$ cat config.mk
export PLATFORM = ihp-sg13g2
export DESIGN_NAME = fetch_unit
export DESIGN_NICKNAME = d
export VERILOG_FILES = /design/src/rtl/fetch_pkg.sv /design/src/rtl/fetch_pair_fifo.sv /design/src/rtl/fetch_unit.sv
export SDC_FILE = /design/constraint.sdc
export NUM_CORES = 1
export LEC_CHECK = 0
export BUFFER_PORTS_ARGS = -buffer_cell sg13g2_buf_4
export CAP_MARGIN = 5
export CELL_PAD_IN_SITES_DETAIL_PLACEMENT = 1
export CELL_PAD_IN_SITES_GLOBAL_PLACEMENT = 1
export CORE_MARGIN = 24
export CORE_UTILIZATION = 51
export DETAILED_ROUTE_END_ITERATION = 8
export GPL_TIMING_DRIVEN = 0
export HOLD_SLACK_MARGIN = 0.02
export MAX_ROUTING_LAYER = Metal4
export PLACE_DENSITY_LB_ADDON = 0.08
export SETUP_SLACK_MARGIN = 0.02
export SKIP_CTS_REPAIR_TIMING = 1
export SKIP_LAST_GASP = 1
export SYNTH_ARGS = -nofsm -noshare
export SYNTH_HDL_FRONTEND = slang
export SYNTH_SLANG_ARGS = --single-unit
$ cat constraint.sdc
create_clock -name clk -period 1.4 [get_ports clk]
set_clock_uncertainty 0.15 [all_clocks]
set_input_delay 0.07 -clock clk [delete_from_list [all_inputs] [get_ports clk]]
set_output_delay 0.07 -clock clk [all_outputs]
set_load 0.02 [all_outputs]
$ cat src/rtl/fetch_pkg.sv
// Shared types and default widths for the dual-issue fetch stage.
package fetch_pkg;

   localparam int FETCH_ADDR_W  = 10;
   localparam int FETCH_INSTR_W = 32;

   typedef struct packed {
      logic [FETCH_INSTR_W-1:0] instr1;
      logic [FETCH_INSTR_W-1:0] instr2;
      logic [FETCH_ADDR_W-1:0]  pc1;
      logic [FETCH_ADDR_W-1:0]  pc2;
   } fetch_pair_t;

   typedef enum logic [1:0] {BOOT, RUN, FULL, FLUSH} fetch_state_t;

endpackage

$ cat src/rtl/fetch_pair_fifo.sv
// DEPTH-entry FIFO of instruction pairs; clear dominates push and pop.
module fetch_pair_fifo
   import fetch_pkg::*;
#(
   parameter int DEPTH = 4
) (
   input  logic                     clk,
   input  logic                     rst_n,
   input  logic                     push,
   input  fetch_pair_t              push_data,
   input  logic                     pop,
   input  logic                     clear,
   output logic [$clog2(DEPTH):0]   count,
   output logic                     empty,
   output fetch_pair_t              head
);

   localparam int PTR_W = $clog2(DEPTH);

   fetch_pair_t      mem [DEPTH];
   logic [PTR_W-1:0] wr_ptr;
   logic [PTR_W-1:0] rd_ptr;

   // Storage is reset so the head reads as zero straight out of reset.
   always_ff @(posedge clk or negedge rst_n) begin
      if (!rst_n) begin
         wr_ptr <= '0;
         rd_ptr <= '0;
         count  <= '0;
         for (int i = 0; i < DEPTH; i++) mem[i] <= '0;
      end else if (clear) begin
         wr_ptr <= '0;
         rd_ptr <= '0;
         count  <= '0;
      end else begin
         if (push) begin
            mem[wr_ptr] <= push_data;
            wr_ptr      <= wr_ptr + 1'b1;
         end
         if (pop) rd_ptr <= rd_ptr + 1'b1;
         case ({push, pop})
            2'b10:   count <= count + 1'b1;
            2'b01:   count <= count - 1'b1;
            default: ;
         endcase
      end
   end

   assign empty = (count == '0);
   assign head  = mem[rd_ptr];

endmodule

$ cat src/rtl/fetch_unit.sv
// Dual-issue fetch stage: owns the PC, drives ROM pair addresses, buffers pairs for decode.
// Optional performance counters are enabled with FETCH_PERF_EN.
module fetch_unit
   import fetch_pkg::*;
#(
   parameter int ADDR_W  = FETCH_ADDR_W,
   parameter int INSTR_W = FETCH_INSTR_W,
   parameter int DEPTH   = 4
) (
   input  logic               clk,
   input  logic               rst_n,
   output logic [ADDR_W-1:0]  rom_addr1,
   output logic [ADDR_W-1:0]  rom_addr2,
   input  logic [INSTR_W-1:0] rom_instr1,
   input  logic [INSTR_W-1:0] rom_instr2,
   input  logic               redirect_valid,
   input  logic [ADDR_W-1:0]  redirect_pc,
   output logic               out_valid,
   input  logic               out_ready,
   output logic [INSTR_W-1:0] out_instr1,
   output logic [INSTR_W-1:0] out_instr2,
   output logic [ADDR_W-1:0]  out_pc1,
   output logic [ADDR_W-1:0]  out_pc2
`ifdef FETCH_PERF_EN
   ,
   output logic [31:0]        perf_stall_cnt,
   output logic [31:0]        perf_redirect_cnt
`endif
);

   localparam int               CNT_W   = $clog2(DEPTH) + 1;
   localparam logic [CNT_W:0]   DEPTH_C = (CNT_W+1)'(DEPTH);

   fetch_state_t      state;
   logic [ADDR_W-1:0] pc;
   logic [ADDR_W-1:0] req_pc;
   logic              inflight;
   logic [CNT_W-1:0]  count;
   logic              empty;
   logic              push;
   logic              pop;
   logic              issue;
   logic [CNT_W:0]    used_now;
   logic [CNT_W:0]    used_next;
   fetch_pair_t       push_data;
   fetch_pair_t       head;

   assign rom_addr1 = pc;
   assign rom_addr2 = pc + 1'b1;

   // Credit = buffered pairs plus the one request that may still be in the ROM.
   assign used_now  = {1'b0, count} + (CNT_W+1)'(inflight);
   assign issue     = (state == RUN) && (used_now < DEPTH_C);
   assign push      = inflight && !redirect_valid;
   assign pop       = out_valid && out_ready;
   assign used_next = {1'b0, count} + (CNT_W+1)'(push) - (CNT_W+1)'(pop) + (CNT_W+1)'(issue);

   assign push_data.instr1 = rom_instr1;
   assign push_data.instr2 = rom_instr2;
   assign push_data.pc1    = req_pc;
   assign push_data.pc2    = req_pc + 1'b1;

   always_ff @(posedge clk or negedge rst_n) begin
      if (!rst_n) begin
         state    <= BOOT;
         pc       <= '0;
         req_pc   <= '0;
         inflight <= 1'b0;
      end else if (redirect_valid) begin
         state    <= FLUSH;
         pc       <= redirect_pc;
         inflight <= 1'b0;
      end else begin
         inflight <= issue;
         if (issue) begin
            pc     <= pc + ADDR_W'(2);
            req_pc <= pc;
         end
         case (state)
            BOOT, FLUSH: state <= RUN;
            default:     state <= (used_next < DEPTH_C) ? RUN : FULL;
         endcase
      end
   end

   fetch_pair_fifo #(.DEPTH(DEPTH)) u_fifo (
      .clk       (clk),
      .rst_n     (rst_n),
      .push      (push),
      .push_data (push_data),
      .pop       (pop),
      .clear     (redirect_valid),
      .count     (count),
      .empty     (empty),
      .head      (head)
   );

   assign out_valid  = !empty;
   assign out_instr1 = head.instr1;
   assign out_instr2 = head.instr2;
   assign out_pc1    = head.pc1;
   assign out_pc2    = head.pc2;

`ifdef FETCH_PERF_EN
   function automatic logic [31:0] sat_inc(input logic [31:0] v);
      return (v == 32'hFFFF_FFFF) ? v : v + 32'd1;
   endfunction

   always_ff @(posedge clk or negedge rst_n) begin
      if (!rst_n) begin
         perf_stall_cnt    <= '0;
         perf_redirect_cnt <= '0;
      end else begin
         if (state == FULL || (out_valid && !out_ready))
            perf_stall_cnt <= sat_inc(perf_stall_cnt);
         if (redirect_valid)
            perf_redirect_cnt <= sat_inc(perf_redirect_cnt);
      end
   end
`endif

endmodule

# Yosys cells after proc, flatten, opt, wreduce, memory -nomap -nowiden
# Index checks and enable logic that the tools add are counted.
classes:
  bitwise: 3
  magnitude_cmp: 5
  addsub: 11
  n_eq_ne: 4
  muxes: 18
  reduce_logical: 15
ops:
  columns: ["operator", "n"]
  rows:
  - ["336-bit bitwise mux", 1]
  - ["84-bit two-way mux", 3]
  - ["84-bit binary-select mux with 2-bit select", 1]
  - ["84-bit demux with 2-bit select", 1]
  - ["10-bit by 1-bit adder with 10-bit output (second input constant)", 2]
  - ["10-bit two-way mux", 2]
  - ["2-bit two-way mux", 7]
  - ["10-bit by 2-bit adder with 10-bit output (second input constant)", 1]
  - ["3-bit by 1-bit adder with 4-bit output", 2]
  - ["4-bit by 3-bit < comparator with 1-bit output (second input constant)", 2]
  - ["3-bit greater-or-equal comparator (second input constant)", 2]
  - ["2-bit NOT with 3-bit output", 2]
  - ["3-bit case mux with 2 select lines", 1]
  - ["2-bit nonzero test", 3]
  - ["2-bit by 1-bit adder with 2-bit output (second input constant)", 2]
  - ["4-bit by 1-bit adder with 4-bit output", 1]
  - ["2-bit by 1-bit equality test with 1-bit output (second input constant)", 2]
  - ["2-bit equality test (second input constant)", 2]
  - ["1-bit logical AND", 4]
  - ["2-bit AND reduction", 2]
  - ["4-bit by 1-bit subtractor with 4-bit output", 1]
  - ["3-bit by 1-bit adder with 3-bit output (second input constant)", 1]
  - ["3-bit zero test", 1]
  - ["3-bit by 1-bit < comparator with 1-bit output (second input constant)", 1]
  - ["8 further kinds", 9]
word_totals:
  inputBits: 78
  word_cells: 79
  register_bits: 366
  output_inout_bits: 105

# Longest topological paths before layout
depth:
  ltp_word: 9
  depth_mapped: 8
  depth_no_buf: 4

# By module
# Synthesis repeated with hierarchy kept, for this count alone.
hier_totals:
  cells_unflattened: 1000
  area_unflattened_um2: 29848.7
modules_own_cells:
  columns: ["module", "instances", "cells_per_inst", "seq_area_each_um2", "area_each_um2"]
  rows:
  - ["fetch_pair_fifo", 1, 857, 16803.2, 27417.4]
  - ["fetch_unit", 1, 143, 1126.7, 2431.3]

# Least setup slack after synthesis
# Ideal clock, no wire load.
synth_timing:
  path_kind: "reg-to-output"
  from: "register pc[3] (netlist: rom_addr1[3])"
  to: "output rom_addr2[9]"
  t_arrival_ns: 1.074
  slack_ns: 0.106
  path_stages_with_launch: 8
  n_path_buf: 3
  t_required_ns: 1.180
  path_cell_list: "dfrbpq_1 -> buf_4 -> and3_1 -> buf_2 -> and3_1 -> buf_2 -> nand4_1 -> xnor2_1"
synth_via:
  elab_chain_len: 1
synth_rtl:
  columns: ["item", "line_no", "source"]
  rows:
  - ["start, declared", "fetch_unit.sv:35", "logic [ADDR_W-1:0] pc;"]
  - ["start signal, assigned", "fetch_unit.sv:71", "pc <= redirect_pc;"]
  - ["start signal, assigned", "fetch_unit.sv:76", "pc <= pc + ADDR_W'(2);"]
  - ["10-bit by 1-bit adder with 10-bit output", "fetch_unit.sv:49", "assign rom_addr2 = pc + 1'b1;"]
  - ["end, declared", "fetch_unit.sv:13", "output logic [ADDR_W-1:0] rom_addr2,"]
# No other way between the ends.

# Worst setup path after layout
layout_timing:
  from: "register pc[1] (netlist: rom_addr1[1])"
  to: "output rom_addr2[8]"
# The elaborated chain is that of the path after synthesis.

==> parameters.txt <==
Parameter                              Value

Worst hold path
  Class of the most critical hold timing path    in2async

Floorplan
  Area of the core region    57800 um^2
  Die Outline Area    84800 um^2
  Initial cell density of the core    52.2%
  Count of inserted tapcells    0
  Die height    291 um
  Horizontal extent of the die    291 um
  Count of standard-cell rows    63
  Number of top-level pins    183

Worst setup path
  Worst R2R Start    inflight
  Worst setup path class    reg2out
  Worst r2r path cells    13
  Cell type with the highest occurrence count on the critical path    sg13g2_buf_8
  Worst EP arrival    1.52 ns
  Cells along the critical path    buf_8, buf_16, and3_1, buf_8, and3_1, buf_8, buf_2, nand3_1, xnor2_1, buf_4
  Startpoint Class    flip-flop
  Critical Path Source    rom_addr1[1]
  Setup crit end kind    output pin
  CP Data Required Time    1.18 ns
  Worst path slowest cell    sg13g2_dfrbpq_2
  Maximum fanout count along the critical path    7
  End of the worst register-to-register path    u_fifo.mem[135]
  Reg-to-reg slack, setup    -0.20 ns
  Critical path capture point    rom_addr2[8]
  Peak per-stage delay on the critical path    0.19 ns

Logic synthesis
  Synth Register Bits    366
  Synth cell types    31
  Post-synthesis area per instance    27.8 um^2
  Synth Instances    1087
  Post-synthesis cell area    30200 um^2
  Area share of the leading cell type in the synthesized netlist    59.4%
  Syn_nets    1165
  Number of warnings issued by yosys    1
  Top area cells in the synthesized netlist    sg13g2_dfrbpq_1 59%, sg13g2_mux2_1 18%, sg13g2_mux4_1 11%
  Biggest area consumer among synthesized cells    sg13g2_dfrbpq_1
  Proportion of synthesized chip area in sequential cells    59.4%

Timing
  Minimum clock period after layout    1.74 ns
  Timing-limited maximum frequency    0.576 GHz
  Setup_tns    -24.95 ns
  Number of max-fanout violations in the final report    0
  Worst setup margin    -0.336 ns
  Fin. Hold Viols    0
  Worst-Margin Slew    0.275 ns
  Final count of pins violating max slew    0
  Setup Viol. Count Final    306
  RSZ-0062 raised after global routing    true
  Worst slew margin relative to its limit    89.0%
  Part of the cycle the worst path needs    124%

Layout
  Area Growth Syn to Fin    41.2%
  Finished layout cell area    42600 um^2
  Nets    1726
  Final antenna diode count    0
  Fraction of final layout cells with drive strength greater than 1    27.8%

Detailed routing
  DRC marker count from the first detailed-route iteration    557
  Post-detailed-route via-to-cell ratio    6.81
  Length of routed wiring on Metal2    38800 um
  Metal3 layer wire length in the routed design    30000 um
  Antenna-violating nets left    0
  WL final    70200 um
  Number of remaining DRC errors    0
  Post-DR wirelength/cell    42.6 um
  Via count    11200
  First drt pass iteration count    4
  Total Metal4 wirelength after detailed routing    1450 um

Pwr
  Design Power    32.4 mW
  Lkg Pwr    1310 nW
  Cell Pwr Density    761 nW/um^2
  Worst IR Drop VDD    25.3 mV

Clocking
  Number of buffers created by CTS    55
  Clock root buffer    sg13g2_buf_8
  Clock latency on the worst-skew pair    0.32 ns
  Clock transition time at the flip-flop clock pins of the worst setup and hold paths    0.03 ns
  Number of clock sinks    366
  Max H-tree Level    3
  Number of buffers on the longest clock path    3
  TritonCTS clock tree    built

Placement
  Placed standard-cell area    33800 um^2
  Routability congestion estimate from global placement    0.648
  I/O Buffers    180
  Worst setup slack before clock tree synthesis    -0.808 ns
  Dpl hpwl    46500 um

GRT
  Gr usage total    12.9%
  Sum of overflow across all layers after global routing    0
  Number of antenna violations at the first check in global routing    0
  Wire length of the first global-routing pass    91900 um
  Maximum number of pins on one net before global-route repair    9
  Via count of the first global-routing pass    11800

Outcome
  Violations in the final reports    negative setup slack
  Result of the run    complete, but fails checks

Job
  Max-Cap Viols    0
-- synthesized netlist by cell type --
| cell | n |
|---|---|
| sg13g2_nand4_1 | 6 |
| sg13g2_buf_1 | 26 |
| sg13g2_nand3_1 | 16 |
| sg13g2_buf_4 | 19 |
| sg13g2_nor3_1 | 4 |
| sg13g2_xnor2_1 | 20 |
| sg13g2_a21o_1 | 1 |
| sg13g2_nand2_1 | 61 |
| sg13g2_a22oi_1 | 1 |
| sg13g2_and4_1 | 1 |
| sg13g2_and2_1 | 2 |
| sg13g2_nor2_2 | 1 |
| sg13g2_and3_1 | 4 |
| sg13g2_nor2b_2 | 1 |
| sg13g2_nor2_1 | 10 |
| sg13g2_buf_2 | 30 |
| sg13g2_a221oi_1 | 1 |
| sg13g2_xor2_1 | 10 |
| sg13g2_dfrbpq_1 | 366 |
| sg13g2_nor2b_1 | 7 |
| sg13g2_buf_8 | 24 |
| sg13g2_inv_1 | 8 |
| sg13g2_a21oi_1 | 5 |
| sg13g2_or3_1 | 4 |
| sg13g2_mux4_1 | 84 |
| sg13g2_mux2_1 | 303 |
| sg13g2_o21ai_1 | 56 |
| sg13g2_or4_1 | 3 |
| sg13g2_nand2b_1 | 4 |
| sg13g2_nor3_2 | 3 |
| sg13g2_nor4_1 | 6 |
-- metrics by stage --
step / hold slack [ns] / std cells / utilization [%]
6_report: 0.0548 / 1649 / 73.7
3_3_place_gp: 0.0855 / 1267 / 56.7
4_1_cts: -0.266 / 1466 / 62.6
5_1_grt: 0.0636 / 1649 / 73.7
2_1_floorplan: 0.0170 / 1087 / -
3_5_place_dp: 0.0895 / 1408 / 58.5
-- registers in the layout, indices dropped and copies added (netlist names) --
signal / count
rom_addr1: 10
u_fifo.rd_ptr: 2
state: 2
u_fifo.wr_ptr: 2
u_fifo.mem: 336
u_fifo.count: 3
req_pc: 10
inflight: 1
-- critical path, delay by kind of cell (launching register included) --
kind | cells | cell delay (ns)
and+or+nand+nor | 3 | 0.36
buffers and inverters | 6 | 0.54
DFF | 1 | 0.19
xor gates and xnor gates | 1 | 0.12
-- how the worst min path moves through the flow --
stage	startpoint	slack (ns)	endpoint	cells past startpoint
after floorplan	rst_n	0.02	inflight	0
after global placement	redirect_pc[2]	0.09	rom_addr1[2]	3
after detailed placement	redirect_pc[3]	0.09	rom_addr1[3]	3
after CTS	redirect_pc[1]	-0.27	rom_addr1[1]	3
after global routing	rst_n	0.06	u_fifo.mem[92]	2
final	rst_n	0.05	u_fifo.mem[92]	2
-- per-layer routing --
layer	track usage (%)	part of all wire, %
Metal2	22.8	55
Metal3	15.2	43
Metal4	0.187	2.1
Metal5	-	0
-- logic make-up (layout without fill, tap and decap cells) --
group | Yosys count | after routing | synth area share [%]
AOI/OAI and AO/OA | 64 | 64 | 1.96
xor gates and xnor gates | 30 | 30 | 1.44
buffers and inverters | 107 | 669 | 4.46
DFF | 366 | 366 | 59.4
muxes | 387 | 387 | 28.8
and+or+nand+nor | 133 | 133 | 3.90
-- report_power, final --
| group | switching, mW | internal, mW | total (mW) |
|---|---|---|---|
| registers | 0.744 | 16.9 | 17.6 |
| clock network | 3.05 | 5.43 | 8.49 |
| logic | 2.49 | 3.81 | 6.29 |
-- area by class of cell --
class | count | area (um^2)
inverter | 8 | 43.5
clock inverter | 1 | 7.26
fill | 2608 | 15200
buffer | 93 | 2390
sequential | 366 | 17900
timing repair buffer | 510 | 8900
clock buffer | 57 | 2390
multi-input combinational | 614 | 10900
-- cells in the final DEF, fill, tap and decap left out, drive strengths merged, types with 2 or more instances in the layout --
master,instances
nand3,16
and2,2
o21ai,56
mux4,84
a21oi,5
nand2,61
nor2,11
or3,4
and3,4
nor3,7
nor4,6
inv,9
xnor2,20
xor2,10
mux2,303
dfrbpq,366
nand4,6
nand2b,4
dlygate4sd3,76
or4,3
nor2b,8
buf,584
Note: power is estimated with default switching activity, not from simulation.
